## config.mk

```make
export PLATFORM = asap7
export DESIGN_NAME = axis_pkt_rr_arbiter
export DESIGN_NICKNAME = d
export VERILOG_FILES = /design/src/rtl/axis_arb_pkg.sv /design/src/rtl/axis_rr_pick.sv /design/src/rtl/axis_pkt_rr_arbiter.sv
export SDC_FILE = /design/constraint.sdc
export NUM_CORES = 1
export LEC_CHECK = 0
export BUFFER_PORTS_ARGS = -buffer_cell BUFx4_ASAP7_75t_R
export CAP_MARGIN = 10
export CORE_UTILIZATION = 52
export CORNER = BC
export CTS_BUF_LIST = BUFx4_ASAP7_75t_R
export CTS_CLUSTER_DIAMETER = 10
export DETAILED_ROUTE_END_ITERATION = 16
export GPL_ROUTABILITY_DRIVEN = 0
export PLACE_DENSITY_LB_ADDON = 0.15
export SLEW_MARGIN = 0
export SYNTH_ARGS = -nofsm -noshare
export SYNTH_HDL_FRONTEND = slang
export SYNTH_SLANG_ARGS = --single-unit
```

## constraint.sdc

```tcl
# times in ps, capacitances in fF
create_clock -name AXI_CLk -period 301 [get_ports AXI_CLk]
set_clock_uncertainty 10 [all_clocks]
set_input_delay 0 -clock AXI_CLk [delete_from_list [all_inputs] [get_ports AXI_CLk]]
set_output_delay 0 -clock AXI_CLk [all_outputs]
set_load 0.5 [all_outputs]
```

## src/rtl/axis_arb_pkg.sv

```systemverilog
// -----------------------------------------------------------------------------
// axis_arb_pkg
// Shared types and helpers for the AXI-Stream packet arbiters.
//   arb_state_e : arbiter FSM state (ARB = choosing a source, XFER = packet owned)
//   clog2()     : elaboration-time ceil(log2), minimum 1 so it can size a vector
//   DEF_*       : default geometry (4 sources, 64-bit stream)
// -----------------------------------------------------------------------------
package axis_arb_pkg;

  typedef enum logic {
    ARB  = 1'b0,
    XFER = 1'b1
  } arb_state_e;

  localparam int DEF_N_SRC  = 4;
  localparam int DEF_DATA_W = 64;

  function automatic int clog2(input int value);
    int r;
    r = 0;
    for (int i = 0; i < 32; i++) begin
      if ((longint'(1) << i) < longint'(value)) r = i + 1;
    end
    return (r < 1) ? 1 : r;
  endfunction

endpackage

```

## src/rtl/axis_rr_pick.sv

```systemverilog
// -----------------------------------------------------------------------------
// axis_rr_pick
// Combinational rotating-priority encoder. The request just after last_i has
// the highest priority, wrapping modulo N.
//   req_i   [N-1:0]  request vector
//   last_i  [W-1:0]  index of the previous winner (< N)
//   grant_o [W-1:0]  index of the winner (0 when nothing requests)
//   any_o            at least one request present
// -----------------------------------------------------------------------------
module axis_rr_pick #(
  parameter int N = 4,
  parameter int W = 2
) (
  input  logic [N-1:0] req_i,
  input  logic [W-1:0] last_i,
  output logic [W-1:0] grant_o,
  output logic         any_o
);

  logic [2*N-1:0] req2;
  logic [N-1:0]   rot;
  int             pos;

  always_comb begin
    // Rotate so that bit 0 of rot is the source right after the last winner.
    req2    = {req_i, req_i} >> (int'(last_i) + 1);
    rot     = req2[N-1:0];
    pos     = 0;
    any_o   = 1'b0;
    grant_o = '0;
    for (int j = 0; j < N; j++) begin
      if (!any_o && rot[j]) begin
        any_o = 1'b1;
        pos   = j;
      end
    end
    if (any_o) grant_o = W'((int'(last_i) + 1 + pos) % N);
  end

endmodule

```

## src/rtl/axis_pkt_rr_arbiter.sv

```systemverilog
// -----------------------------------------------------------------------------
// axis_pkt_rr_arbiter
// Packet-granular round-robin merge of N_SRC AXI-Stream sources onto one
// master stream. The grant is held from first beat to tlast, so packets are
// never interleaved. One idle (ARB) cycle separates consecutive packets.
//   AXI_CLk, AXI_RSTN       clock, asynchronous active-low reset
//   src_en                  per-source arbitration enable
//   s_t{data,keep,last,valid} / s_tready   flattened source streams
//   m_t{data,keep,last,valid} / m_tready   merged stream, m_tid = owning source
//   pkt_cnt                 32-bit completed-packet counter per source
//   err_overlen / err_clr   sticky over-length flag per source, sync clear
// -----------------------------------------------------------------------------
module axis_pkt_rr_arbiter
  import axis_arb_pkg::*;
#(
  parameter  int N_SRC         = DEF_N_SRC,
  parameter  int DATA_W        = DEF_DATA_W,
  parameter  int ID_W          = clog2(N_SRC),
  parameter  int MAX_PKT_BEATS = 65536,
  localparam int KEEP_W        = DATA_W / 8
) (
  input  logic                       AXI_CLk,
  input  logic                       AXI_RSTN,
  input  logic [N_SRC-1:0]           src_en,
  input  logic [N_SRC*DATA_W-1:0]    s_tdata,
  input  logic [N_SRC*KEEP_W-1:0]    s_tkeep,
  input  logic [N_SRC-1:0]           s_tlast,
  input  logic [N_SRC-1:0]           s_tvalid,
  output logic [N_SRC-1:0]           s_tready,
  output logic [DATA_W-1:0]          m_tdata,
  output logic [KEEP_W-1:0]          m_tkeep,
  output logic                       m_tlast,
  output logic                       m_tvalid,
  input  logic                       m_tready,
  output logic [ID_W-1:0]            m_tid,
  output logic [N_SRC*32-1:0]        pkt_cnt,
  output logic [N_SRC-1:0]           err_overlen,
  input  logic                       err_clr
);

  localparam int              CNT_W      = clog2(MAX_PKT_BEATS);
  localparam logic [CNT_W-1:0] BEAT_LIMIT = CNT_W'(MAX_PKT_BEATS - 1);

  arb_state_e       state_q, state_d;
  logic [ID_W-1:0]  grant_q, grant_d;
  logic [ID_W-1:0]  last_grant_q, last_grant_d;
  logic [CNT_W-1:0] beat_cnt_q, beat_cnt_d;
  logic [31:0]      pkt_cnt_q [N_SRC];
  logic [31:0]      pkt_cnt_d [N_SRC];
  logic             err_q [N_SRC];
  logic             err_d [N_SRC];

  logic [ID_W-1:0]  pick_grant;
  logic             pick_any;
  logic             beat_acc;
  logic             pkt_done;
  logic             overlen_hit;

  axis_rr_pick #(
    .N (N_SRC),
    .W (ID_W)
  ) u_pick (
    .req_i   (s_tvalid & src_en),
    .last_i  (last_grant_q),
    .grant_o (pick_grant),
    .any_o   (pick_any)
  );

  // Zero-latency datapath: the granted source is wired straight through.
  always_comb begin
    m_tdata  = '0;
    m_tkeep  = '0;
    m_tlast  = 1'b0;
    m_tvalid = 1'b0;
    s_tready = '0;
    if (state_q == XFER) begin
      m_tdata            = s_tdata[int'(grant_q)*DATA_W +: DATA_W];
      m_tkeep            = s_tkeep[int'(grant_q)*KEEP_W +: KEEP_W];
      m_tlast            = s_tlast[grant_q];
      m_tvalid           = s_tvalid[grant_q];
      s_tready[grant_q]  = m_tready;
    end
  end

  assign beat_acc = m_tvalid & m_tready;
  assign m_tid    = grant_q;

  always_comb begin
    state_d      = state_q;
    grant_d      = grant_q;
    last_grant_d = last_grant_q;
    beat_cnt_d   = beat_cnt_q;
    pkt_done     = 1'b0;
    overlen_hit  = 1'b0;
    case (state_q)
      ARB: begin
        if (pick_any) begin
          grant_d = pick_grant;
          state_d = XFER;
        end
      end
      XFER: begin
        if (beat_acc) begin
          if (m_tlast) begin
            pkt_done     = 1'b1;
            last_grant_d = grant_q;
            beat_cnt_d   = '0;
            state_d      = ARB;
          end else if (beat_cnt_q == BEAT_LIMIT) begin
            // Counter saturates; every further non-last beat re-asserts the flag.
            overlen_hit = 1'b1;
          end else begin
            beat_cnt_d = beat_cnt_q + 1'b1;
          end
        end
      end
      default: state_d = ARB;
    endcase
  end

  always_ff @(posedge AXI_CLk or negedge AXI_RSTN) begin
    if (!AXI_RSTN) begin
      state_q      <= ARB;
      grant_q      <= '0;
      last_grant_q <= ID_W'(N_SRC - 1);
      beat_cnt_q   <= '0;
    end else begin
      state_q      <= state_d;
      grant_q      <= grant_d;
      last_grant_q <= last_grant_d;
      beat_cnt_q   <= beat_cnt_d;
    end
  end

  for (genvar gi = 0; gi < N_SRC; gi++) begin : g_src
    logic owner;
    assign owner = (grant_q == ID_W'(gi));

    assign pkt_cnt_d[gi] = (pkt_done && owner) ? pkt_cnt_q[gi] + 32'd1 : pkt_cnt_q[gi];
    // A new over-length event beats a simultaneous clear.
    assign err_d[gi]     = (overlen_hit && owner) ? 1'b1 :
                           (err_clr ? 1'b0 : err_q[gi]);

    always_ff @(posedge AXI_CLk or negedge AXI_RSTN) begin
      if (!AXI_RSTN) begin
        pkt_cnt_q[gi] <= '0;
        err_q[gi]     <= 1'b0;
      end else begin
        pkt_cnt_q[gi] <= pkt_cnt_d[gi];
        err_q[gi]     <= err_d[gi];
      end
    end

    assign pkt_cnt[gi*32 +: 32] = pkt_cnt_q[gi];
    assign err_overlen[gi]      = err_q[gi];
  end

endmodule
```

==> Word level (Yosys, flattened, before mapping) <==
Cells that the tools add are included.
{ "totals": {"regBits": 153, "elab_cells": 92} }
{ "op_classes": {"add_sub_neg": 7, "order_cmp": 2, "n_eq_ne": 5, "shifts": 3, "mux": 36, "bitwise": 4, "reduce_logical": 23} }
{ "op_table": {"columns": ["operator", "n"], "rows": [
  ["indexed part select 256 x 9 -> 64 bit", 1],
  ["adder 32 x 1 -> 32 bit, second input constant", 4],
  ["2-to-1 mux 64 bit", 1],
  ["2-to-1 mux 16 bit", 2],
  ["indexed part select 32 x 6 -> 8 bit", 1],
  ["2-to-1 mux 1 bit", 25],
  ["adder 16 x 1 -> 16 bit, second input constant", 1],
  ["== test 16 bit, second input constant", 1],
  ["logical AND 1 bit", 12],
  ["AND 4 bit", 2],
  ["2-to-1 mux 8 bit", 1],
  ["nonzero test 2 bit", 4],
  [">> shifter 8 x 3 -> 4 bit", 1],
  ["AND reduction 3 bit", 2],
  ["binary-select mux 1 bit (select 2 bit)", 2],
  ["== test 2 bit, second input constant", 2],
  ["2-to-1 mux 2 bit", 2],
  ["2-to-1 mux 4 bit", 1],
  ["adder 2 x 1 -> 3 bit, second input constant", 1],
  ["zero test 1 bit", 3],
  ["less-than comparator 2 x 3 -> 1 bit, second input constant", 1],
  ["adder 2 bit", 1],
  ["demux 1 bit (select 2 bit)", 1],
  ["== test 2 x 1 -> 1 bit, second input constant", 1],
  ["other kinds (7)", 7]
]} }

==> Depth between registers and ports, before layout <==
Gate-level depths: netlist (run 1).
{ "logic_depth": {"ltp_word": 14, "mapped_depth": 9} }

==> Hierarchy <==
Synthesis (run 1) repeated with hierarchy kept, for this count alone.
{ "unflattened": {"hier_cells": 1245, "area_unflattened_um2": 159.593} }
{ "by_module_without_submodules": {"columns": ["mod", "n_inst", "cells_each", "area_per_inst_um2", "seq_area_each_um2"], "rows": [
  ["axis_pkt_rr_arbiter", 1, 1227, 158.047, 57.999],
  ["axis_rr_pick", 1, 18, 1.545, 0.000]
]} }

==> Least setup slack after synthesis (run 1) <==
Ideal clock, no wire load.
{ "synth_path": {"path_type": "register to register", "start": "register grant_q[1], in the netlist m_tid[1]", "end": "register pkt_cnt_q (netlist bit pkt_cnt[54])", "setup_ps": 14.7, "arrival_time_ps": 260.2, "slack_ps": 16.1, "stages_incl_launch_ff": 9, "path_buffers": 2, "synth_period_minus_slack_ps": 284.9, "path_cell_list": "DFFASRHQNx1 BUFx3 INVx2 OR4x1 OR4x1 OR4x1 BUFx3 OR4x1 XNOR2x2"} }
{ "synth_between": {"elab_chain_cells": 7} }
{ "synth_lines": {"columns": ["item", "line", "text"], "rows": [
  ["start, declared", "axis_pkt_rr_arbiter.sv:45", "logic [ID_W-1:0] grant_q, grant_d;"],
  ["start signal, assigned", "axis_pkt_rr_arbiter.sv:129", "grant_q <= grant_d;"],
  ["binary-select mux 1 bit (select 2 bit), on equally long branches", "axis_pkt_rr_arbiter.sv:79, axis_pkt_rr_arbiter.sv:80", null],
  ["2-to-1 mux 1 bit, on equally long branches", "axis_pkt_rr_arbiter.sv:79, axis_pkt_rr_arbiter.sv:80", null],
  ["2-to-1 mux 1 bit", "axis_pkt_rr_arbiter.sv:76", "if (state_q == XFER) begin"],
  ["2-to-1 mux 1 bit / AND 1 bit (equally long branches)", "axis_pkt_rr_arbiter.sv:104, axis_pkt_rr_arbiter.sv:85", null],
  ["2-to-1 mux 1 bit", "axis_pkt_rr_arbiter.sv:103", "if (beat_acc) begin"],
  ["2-to-1 mux 1 bit", "axis_pkt_rr_arbiter.sv:95", "case (state_q)"],
  ["logical AND 1 bit (*)", "axis_pkt_rr_arbiter.sv:139", "assign pkt_cnt_d[gi] = (pkt_done && owner) ? pkt_cnt_q[gi] + 32'd1 : pkt_cnt_q[gi];"],
  ["end signal, assigned by index", "axis_pkt_rr_arbiter.sv:149", "pkt_cnt_q[gi] <= pkt_cnt_d[gi];"],
  ["end, declared", "axis_pkt_rr_arbiter.sv:48", "logic [31:0] pkt_cnt_q [N_SRC];"]
]} }
Mark *: on every way between the ends. The rest lies on a longest branch, timed or not. The select of a mux whose other input is x is not followed.
A chain may end at the register's enable or synchronous reset.

==> Final worst setup path (run 1) <==
{ "layout_path": {"start": "register grant_q[1], in the netlist m_tid[1]", "end": "output port m_tdata[23]"} }
{ "layout_between": {"elab_chain_cells": 2} }
{ "layout_lines": {"columns": ["item", "line", "text"], "rows": [
  ["indexed part select 256 x 9 -> 64 bit", "axis_pkt_rr_arbiter.sv:77", "m_tdata = s_tdata[int'(grant_q)*DATA_W +: DATA_W];"],
  ["2-to-1 mux 64 bit", "axis_pkt_rr_arbiter.sv:76", null],
  ["end, declared", "axis_pkt_rr_arbiter.sv:30", "output logic [DATA_W-1:0] m_tdata,"]
]} }
No other way between the ends.

==> impl_metrics.json, run 1 <==
{
  "max_cap_violations": 0,
  "clock_sinks": 153,
  "grt_pass1_wl_um": 7423,
  "fmax_ghz": 3.347,
  "cts_buffers": 17,
  "drc": 0,
  "grt_start_max_net_pins": 108,
  "overflow": 0,
  "cp.required_ps": 291,
  "row_count": 64,
  "cp-start-kind": "flop",
  "clockRootBuffer": "BUFx4",
  "coreArea_um2": 302.3,
  "fin_crit_ps": 298.7,
  "setup_violations": 0,
  "crit_family": "buffers and inverters",
  "fin_crit_sh_pct": 99.25,
  "yosysMostFrequentCell": "AND2x2",
  "rsz0062_at_grt": "false",
  "vdd_drop_max_mv": 8.436,
  "hold_viol": 0,
  "io_pins": 516,
  "yosysWarnings": 1,
  "run_status": "finished clean",
  "slew_viol_final": 0,
  "grt_usage_pct": 15.38,
  "critPathKind": "flop to output port",
  "total_power_mw": 4.040,
  "antenna_left": 0,
  "num_antenna_cells": 0,
  "dieArea_um2": 382.5,
  "htreeDepth": 4,
  "fin_area_um2": 229.2,
  "layout-drive-gt1-share_pct": 55.40,
  "cts_tree": "done",
  "wire_per_inst_um": 2.460,
  "grt_pass1_vias": 13150,
  "end_kind": "output port",
  "chipHeight_um": 19.56,
  "crit_arrival_ps": 289,
  "async_flop_share_pct": 100.0,
  "layout-area-overhead-vs-synth_pct": 42.96,
  "crit_buf_inv": 5,
  "ys_top_cells_by_area": "DFFASRHQNx1 (36%), XNOR2x2 (11%), AND2x2 (8.8%)",
  "ys_types": 34,
  "place_hpwl_um": 4017,
  "totalWireLength_um": 5075,
  "yosys-top-cells-count": "AND2x2 (161), AO21x1 (155), INVx1 (154)",
  "synthFlopType": "DFFASRHQNx1",
  "dr.pass1.iters": 3,
  "clkTransAtPathRegs_ps": 21,
  "nNetsFinal": 2226,
  "m2_length_um": 1533,
  "worst_pin_slew_ps": 211.0,
  "fillCellCount": 1567,
  "slew_headroom_pct": 34.07,
  "hold_path.class": "primary input to flop",
  "insertion_delay_ps": 58,
  "pwr_density_cell_nw_per_um2": 17630,
  "syn_inst": 1249,
  "routed_via_density": 7.202,
  "leakage_nw": 142.6,
  "start_util_pct": 53.02,
  "wl_m4_um": 877,
  "critPathMaxStageDelay_ps": 48,
  "port_buffers": 515,
  "wl_m3_um": 2215,
  "drt_iter0_markers": 338,
  "crit_chain": "BUFx6f, INVx3, BUFx4f, BUFx12f, AO21x1, OR2x2, OA211x2, BUFx4",
  "synth_top_area_cell": "DFFASRHQNx1",
  "seqCellArea_um2": 58.00,
  "multiInputGateArea_um2": 90.21,
  "place_area_um2": 221.0,
  "synth_top_area_share_pct": 36.18,
  "ys_seq_area_share_pct": 36.18,
  "synthesis.area_um2": 160.3,
  "slowest_stage": "DFFASRHQNx1",
  "synth.avg_cell_area_um2": 0.1283,
  "ctsLongestPathBuffers": 2,
  "ys_ff_latch": 153,
  "path_max_fanout": 56,
  "tns_ps": 0,
  "num_vias": 14860,
  "dieWidth_um": 19.56
}
[stage by stage]
| stage | instances | util [%] | setup WS [ps] | hold slack, ps |
|---|---|---|---|---|
| after floorplan | 1401 | - | 16.09 | -35.79 |
| after global placement | 2003 | 73.09 | 15.48 | 12.03 |
| after detailed placement | 2003 | 73.09 | 13.06 | 11.72 |
| after CTS | 2057 | 75.27 | 3.763 | 0.6411 |
| after global routing | 2063 | 75.80 | 0.4971 | 2.602 |
| final | 2063 | 75.80 | 2.264 | 3.912 |
[flip-flops by register name (all words and copies together), names as in the netlist]
signal	cells
err_overlen	4
state_q	1
m_tid	2
last_grant_q	2
pkt_cnt	128
beat_cnt_q	16
[logic make-up after synthesis]
kind of cell	count (synthesis)	share of synthesized area [%]
buffers and inverters	233	7.868
DFF	153	36.18
xor gates and xnor gates	114	11.45
other	1	0.02729
adders and majority gates	1	0.08186
AOI/OAI and AO/OA	283	17.85
and+or+nand+nor	464	26.54
[layout make-up]
type / instances / share of cell area (%)
well taps: 128 / 1.629
multi-input cells: 862 / 39.37
clock inverters: 15 / 1.425
clock buffers: 17 / 0.7571
repair buffers: 578 / 25.57
tie cells: 153 / 2.920
flip-flops and latches: 153 / 25.31
inverters: 157 / 3.022
[layer usage]
layer | vias up | share of wire, % | GRT usage, %
M6 | 2 | 0 | 0
M3 | 1416 | 44 | 28.13
M1 | 5388 | - | -
M5 | 2 | 8.8 | 7.800
M4 | 325 | 17 | 7.755
M7 | - | 0 | 0
M2 | 7725 | 30 | 32.78
[power by group]
| group | internal, mW | switching, mW |
|---|---|---|
| logic | 1.72 | 1.04 |
| clock network | 0.184 | 0.349 |
| registers | 0.660 | 0.0879 |
[worst min-delay path, cell delays in order]
cell     delay [ps]
BUFx4            15
INVx1             5
OA211x2          24
OR3x1            23
AO22x1           16
[repair_timing]
item                                   CTS  global route
setup buffers                            0             3
resized for setup                        0            25
endpoints found under the hold margin   90             6
hold buffers                            22             1
setup endpoints to repair                0            63
[worst paths after layout]
path / endpoint / cells after the start / slack, ps / start
max: m_tdata[23] / 8 / 2 / m_tid[1]
min: beat_cnt_q[12] / 5 / 4 / s_tlast[3]
max reg2reg: pkt_cnt[63] / 9 / 5 / m_tid[1]
min reg2reg: beat_cnt_q[15] / 1 / 30 / beat_cnt_q[15]
max in group asynchronous: last_grant_q[0] / 6 / 166 / AXI_RSTN
min in group asynchronous: pkt_cnt[54] / 7 / 6 / AXI_RSTN
[placed cells by master, fill, tap and decap left out, types with 23 or more instances in the layout]
master,synthesis,routed
AND2x2,161,152
AO21x1,155,155
BUFx2,69,24
BUFx3,6,28
BUFx4,0,532
DFFASRHQNx1,153,153
INVx1,154,154
NOR2x1,32,32
OA211x2,86,86
OAI21x1,23,23
OR2x2,87,87
OR3x1,65,65
OR4x1,58,57
OR5x1,30,28
TIEHIx1,1,153
XNOR2x2,108,108
(Power assumes the default switching activity.)
==> inputs of run 2 (changes only) <==
- ABC_AREA: not set -> 1
- CORE_UTILIZATION: 52 -> 53
- SKIP_LAST_GASP: not set -> 1
==> impl_metrics.json, run 2 <==
{
  "path_max_fanout": 80,
  "drc": 0,
  "max_cap_violations": 0,
  "yosysMostFrequentCell": "INVx1",
  "violations": "negative setup slack",
  "yosysWarnings": 1,
  "leakage_nw": 143.0,
  "use_m3_pct": 30.50,
  "grt_pass1_vias": 14770,
  "rrSetupSlack_ps": 10,
  "synthFlopType": "DFFASRHQNx1",
  "synth_top_area_share_pct": 32.04,
  "fin_crit_ps": 303.2,
  "layout-area-overhead-vs-synth_pct": 36.30,
  "run_status": "complete, but fails checks",
  "tns_ps": -2.192,
  "setup_violations": 1,
  "r2r_end": "pkt_cnt[10]",
  "fin_crit_sh_pct": 100.7,
  "slew_headroom_pct": 33.30,
  "hold_path.class": "primary input to flop",
  "async_flop_share_pct": 100.0,
  "holdPathEnd": "m_tid[1]",
  "critPathKind": "flop to output port",
  "r2r_start": "m_tid[1]",
  "ctsLongestPathBuffers": 2,
  "slew_viol_final": 0,
  "clkTransAtPathRegs_ps": 20,
  "grt_start_max_net_pins": 81,
  "htreeDepth": 4,
  "yosys-top-cells-count": "INVx1 (185), DFFASRHQNx1 (153), AO22x1 (144)",
  "drt_iter0_markers": 235,
  "place_hpwl_um": 4831,
  "routed_via_density": 7.313,
  "cp.required_ps": 291,
  "totalWireLength_um": 5880,
  "grt_pass1_wl_um": 8434,
  "largest_reg_flops": 128,
  "ys_top_cells_by_area": "DFFASRHQNx1 (32%), AO22x1 (10%), XOR2x2 (7.3%)",
  "min_from": "src_en[3]",
  "fmax_ghz": 3.298,
  "insertion_delay_ps": 60,
  "grt_busiest_layer": "M2",
  "end_kind": "output port",
  "fillCellCount": 1853,
  "num_vias": 16260,
  "grt_use_m2_pct": 34.78,
  "num_antenna_cells": 0,
  "mostFrequentLayoutCell": "BUFx4",
  "ys_seq_area_share_pct": 32.04,
  "hold_viol": 0,
  "wire_per_inst_um": 2.644,
  "vdd_drop_max_mv": 9.155,
  "chipHeight_um": 20.48,
  "synthesis.area_um2": 181.0,
  "dieArea_um2": 419.5,
  "cts_tree": "done",
  "worst_slack_ps": -2.192,
  "io_pins": 516,
  "clock_sinks": 153,
  "coreArea_um2": 338.1,
  "overflow": 0,
  "synth.avg_cell_area_um2": 0.1289,
  "grtUsagem4_pct": 10.45,
  "reg2regPathDepth": 8,
  "layout_common_cells": "BUFx4 (532), INVx1 (183), DFFASRHQNx1 (153), TIEHIx1 (153), AO22x1 (139)",
  "port_buffers": 515,
  "nNetsFinal": 2380,
  "cp-start-kind": "flop",
  "grt_usage_pct": 16.42,
  "row_count": 68,
  "syn_inst": 1404,
  "holdPathStages": 7,
  "synth_top_area_cell": "DFFASRHQNx1",
  "holdWs_ps": 2.767,
  "crit_arrival_ps": 293,
  "ys_types": 32,
  "clockRootBuffer": "BUFx4",
  "ys_ff_latch": 153,
  "dieWidth_um": 20.48,
  "dr.pass1.iters": 4,
  "pwr_density_cell_nw_per_um2": 18590,
  "antenna_left": 0,
  "start_util_pct": 53.54,
  "layout-drive-gt1-share_pct": 40.85,
  "worst_pin_slew_ps": 213.4,
  "cts_buffers": 17
}
-- run 2: how the worst max path moves through the flow --
stage,endpoint,start,cells after the start,slack (ps)
after floorplan,pkt_cnt[36],m_tid[0],8,26
after global placement,beat_cnt_q[6],m_tid[1],10,-3
after detailed placement,beat_cnt_q[6],m_tid[1],10,-8
after CTS,m_tdata[6],m_tid[1],6,2
after global routing,m_tdata[1],m_tid[0],6,-5
final,m_tdata[0],m_tid[1],6,-2
-- run 2: kinds of logic after synthesis --
| kind of cell | share of synthesized area [%] |
|---|---|
| compound gates | 25.67 |
| simple gates | 27.30 |
| xor+xnor | 7.547 |
| other cells | 0.02416 |
| flops | 32.04 |
| buf+inv | 7.426 |
-- run 2: what timing repair did --
action / CTS / global route
endpoints found under the setup margin: 48 / 66
hold endpoints to repair: 90 / 0
pin swaps: 1 / 4
gates resized for setup: 6 / 14
setup buffers: 3 / 1
hold buffers: 22 / 0
-- run 2: cell type report --
class	instances	area, um^2	area share (%)
tie cells	153	6.692	2.712
clock inverters	14	1.021	0.4136
flip-flops and latches	153	58.00	23.51
inverters	189	8.369	3.392
multi-input cells	996	109.6	44.42
well taps	136	3.966	1.607
clock buffers	17	1.735	0.7032
repair buffers	566	57.34	23.24
-- run 2: worst max-delay path: stages (launching register included) --
cell	delay (ps)
DFFASRHQNx1	62
INVx2	16
NOR2x1	20
BUFx10	26
AO22x2	40
OA21x2	18
BUFx4	19
-- run 2: stage by stage --
step           area [um^2]  total power [mW]  instances  worst slack, ps  utilization, %
6_report             246.7             4.587       2224           -2.192           72.98
5_1_grt              246.7             4.732       2224           -4.514           72.98
4_1_cts              246.4             4.553       2223            1.922           72.89
3_5_place_dp         241.6             4.086       2167           -8.377           71.48
3_3_place_gp         241.6             4.064       2167           -3.442           71.48
2_1_floorplan        187.7             2.982       1556            26.40               -
-- run 2: report_power, final --
group / switching [mW] / leakage [nW] / internal (mW)
combinational: 1.32 / 124 / 1.72
clock: 0.292 / 1.98 / 0.156
sequential: 0.238 / 17.5 / 0.855
-- run 2: routing by layer --
| metal | share of wire [%] | routed length [um] | vias to the layer above |
|---|---|---|---|
| M7 | 0 | 0 | - |
| M6 | 0 | 0 | 0 |
| M5 | 6.9 | 405 | 0 |
| M4 | 21 | 1225 | 331 |
| M3 | 44 | 2561 | 1509 |
| M2 | 29 | 1687 | 8487 |
| M1 | - | - | 5937 |
==> inputs of run 3 (changes only) <==
- BUFFER_PORTS_ARGS: -buffer_cell BUFx4_ASAP7_75t_R -> -buffer_cell BUFx2_ASAP7_75t_R
- GPL_TIMING_DRIVEN: not set -> 0
==> impl_metrics.json, run 3 (same netlist as run 2, synthesis figures left out) <==
{
  "run_status": "finished clean",
  "cts_tree": "done",
  "totalWireLength_um": 6119,
  "ctsLongestPathBuffers": 2,
  "dieWidth_um": 20.48,
  "fin_crit_ps": 292.9,
  "grt_pass1_vias": 15110,
  "num_vias": 16780,
  "insertion_delay_ps": 59,
  "wire_per_inst_um": 2.680,
  "critPathKind": "flop to flop",
  "grt_usage_pct": 17.00,
  "start_util_pct": 53.54,
  "dp_slack_ps": -13.03,
  "crit_top_cell": "BUFx3",
  "end_kind": "flop",
  "row_count": 68,
  "crit_arrival_ps": 327,
  "clkTransAtPathRegs_ps": 23,
  "htreeDepth": 4,
  "cts_buffers": 17,
  "layout-drive-gt1-share_pct": 42.15,
  "wl_m3_um": 2640,
  "wl_m4_um": 1238,
  "place_hpwl_um": 5108,
  "tns_ps": 0,
  "num_antenna_cells": 0,
  "drc": 0,
  "m2_length_um": 1772,
  "layout-area-overhead-vs-synth_pct": 30.56,
  "clockRootBuffer": "BUFx4",
  "hold_viol": 0,
  "layout_common_cells": "BUFx2 (599), INVx1 (185), DFFASRHQNx1 (153), TIEHIx1 (153), AO22x1 (144)",
  "slew_viol_final": 0,
  "max_cap_violations": 0,
  "cp-start-kind": "flop",
  "largest_reg_flops": 128,
  "routed_via_density": 7.352,
  "chipHeight_um": 20.48,
  "dieArea_um2": 419.5,
  "path_max_fanout": 10,
  "antenna_left": 0,
  "overflow": 0,
  "crit_family": "simple AND/OR/NAND/NOR gates",
  "nNetsFinal": 2438,
  "io_pins": 516,
  "fmax_ghz": 3.414,
  "setup_violations": 0,
  "leakage_nw": 127.0,
  "hold_path.class": "primary input to asynchronous set/reset pin",
  "holdWs_ps": 0.3576,
  "worst_pin_slew_ps": 108.1,
  "slew_headroom_pct": 66.23,
  "coreArea_um2": 338.1,
  "crit_chain": "BUFx6f, INVx2, NOR2x1, BUFx3, AOI22x1, AND2x2, NOR3x1, BUFx3, NAND2x1, XOR2x2",
  "grt_pass1_wl_um": 8674,
  "rrSetupSlack_ps": 8,
  "dr.pass1.iters": 4,
  "crit_buf_inv": 4,
  "pwr_density_cell_nw_per_um2": 18620,
  "drt_iter0_markers": 321,
  "grt_start_max_net_pins": 57,
  "worst_slack_ps": 8.116,
  "mostFrequentLayoutCell": "BUFx2",
  "critPathMaxStageDelay_ps": 51,
  "vdd_drop_max_mv": 6.459,
  "fin_crit_sh_pct": 97.30,
  "cp.required_ps": 335,
  "clock_sinks": 153,
  "port_buffers": 515,
  "slowest_stage": "DFFASRHQNx1"
}
[run 3: final cells by class]
class                           count  area (um^2)
Clock inverter                     14        1.035
Sequential cell                   153        58.00
Timing Repair Buffer              558        41.66
Fill cell                        1927        101.7
Inverter                          189        8.340
Buffer                             65        5.103
Multi-Input combinational cell    997        109.7
Clock buffer                       18        1.837
Tie cell                          153        6.692
Tap cell                          136        3.966
[run 3: final timing paths]
path | cells after the start | end | start
max | 10 | pkt_cnt[2] | m_tid[1]
min | 6 | pkt_cnt[37] | AXI_RSTN
max reg2reg | 10 | pkt_cnt[2] | m_tid[1]
min reg2reg | 1 | pkt_cnt[66] | pkt_cnt[66]
max in group asynchronous | 8 | pkt_cnt[91] | AXI_RSTN
min in group AXI_CLk | 6 | pkt_cnt[19] | s_tvalid[1]
[run 3: power breakdown]
part | switching [mW] | internal (mW)
logic | 1.41 | 1.46
registers | 0.215 | 0.855
clock network | 0.298 | 0.165
total | 1.93 | 2.48
[run 3: per-layer routing]
metal	track usage, %	vias to the layer above	share of wire, %
M1	-	6056	-
M4	10.96	347	20
M3	31.45	1564	43
M2	35.22	8809	29
M6	0	0	0.16
M7	0	-	0
M5	6.729	8	7.5
[run 3: worst reg2reg max path, stage by stage, from the launching register on]
cell,delay [ps]
DFFASRHQNx1,51
BUFx6f,20
INVx2,9
NOR2x1,11
BUFx3,23
AOI22x1,18
AND2x2,27
NOR3x1,28
BUFx3,34
NAND2x1,21
XOR2x2,27
[run 3: per-stage QoR]
| stage | std cells | utilization (%) | instance area (um^2) | power, mW |
|---|---|---|---|---|
| 6_report | 2283 | 69.91 | 236.3 | 4.401 |
| 5_1_grt | 2283 | 69.91 | 236.3 | 4.546 |
| 4_1_cts | 2278 | 69.77 | 235.9 | 4.374 |
| 3_5_place_dp | 2210 | 68.08 | 230.2 | 3.869 |
| 3_3_place_gp | 2207 | 67.79 | 229.2 | 3.841 |
| 2_1_floorplan | 1556 | - | 187.7 | 2.982 |
[run 3: timing repair]
action	4_1_cts	5_1_grt
pin swaps	1	1
hold buffers	33	0
setup endpoints to repair	51	23
gates cloned	0	1
gates resized for setup	1	0
endpoints found under the hold margin	72	0
setup buffers	3	4
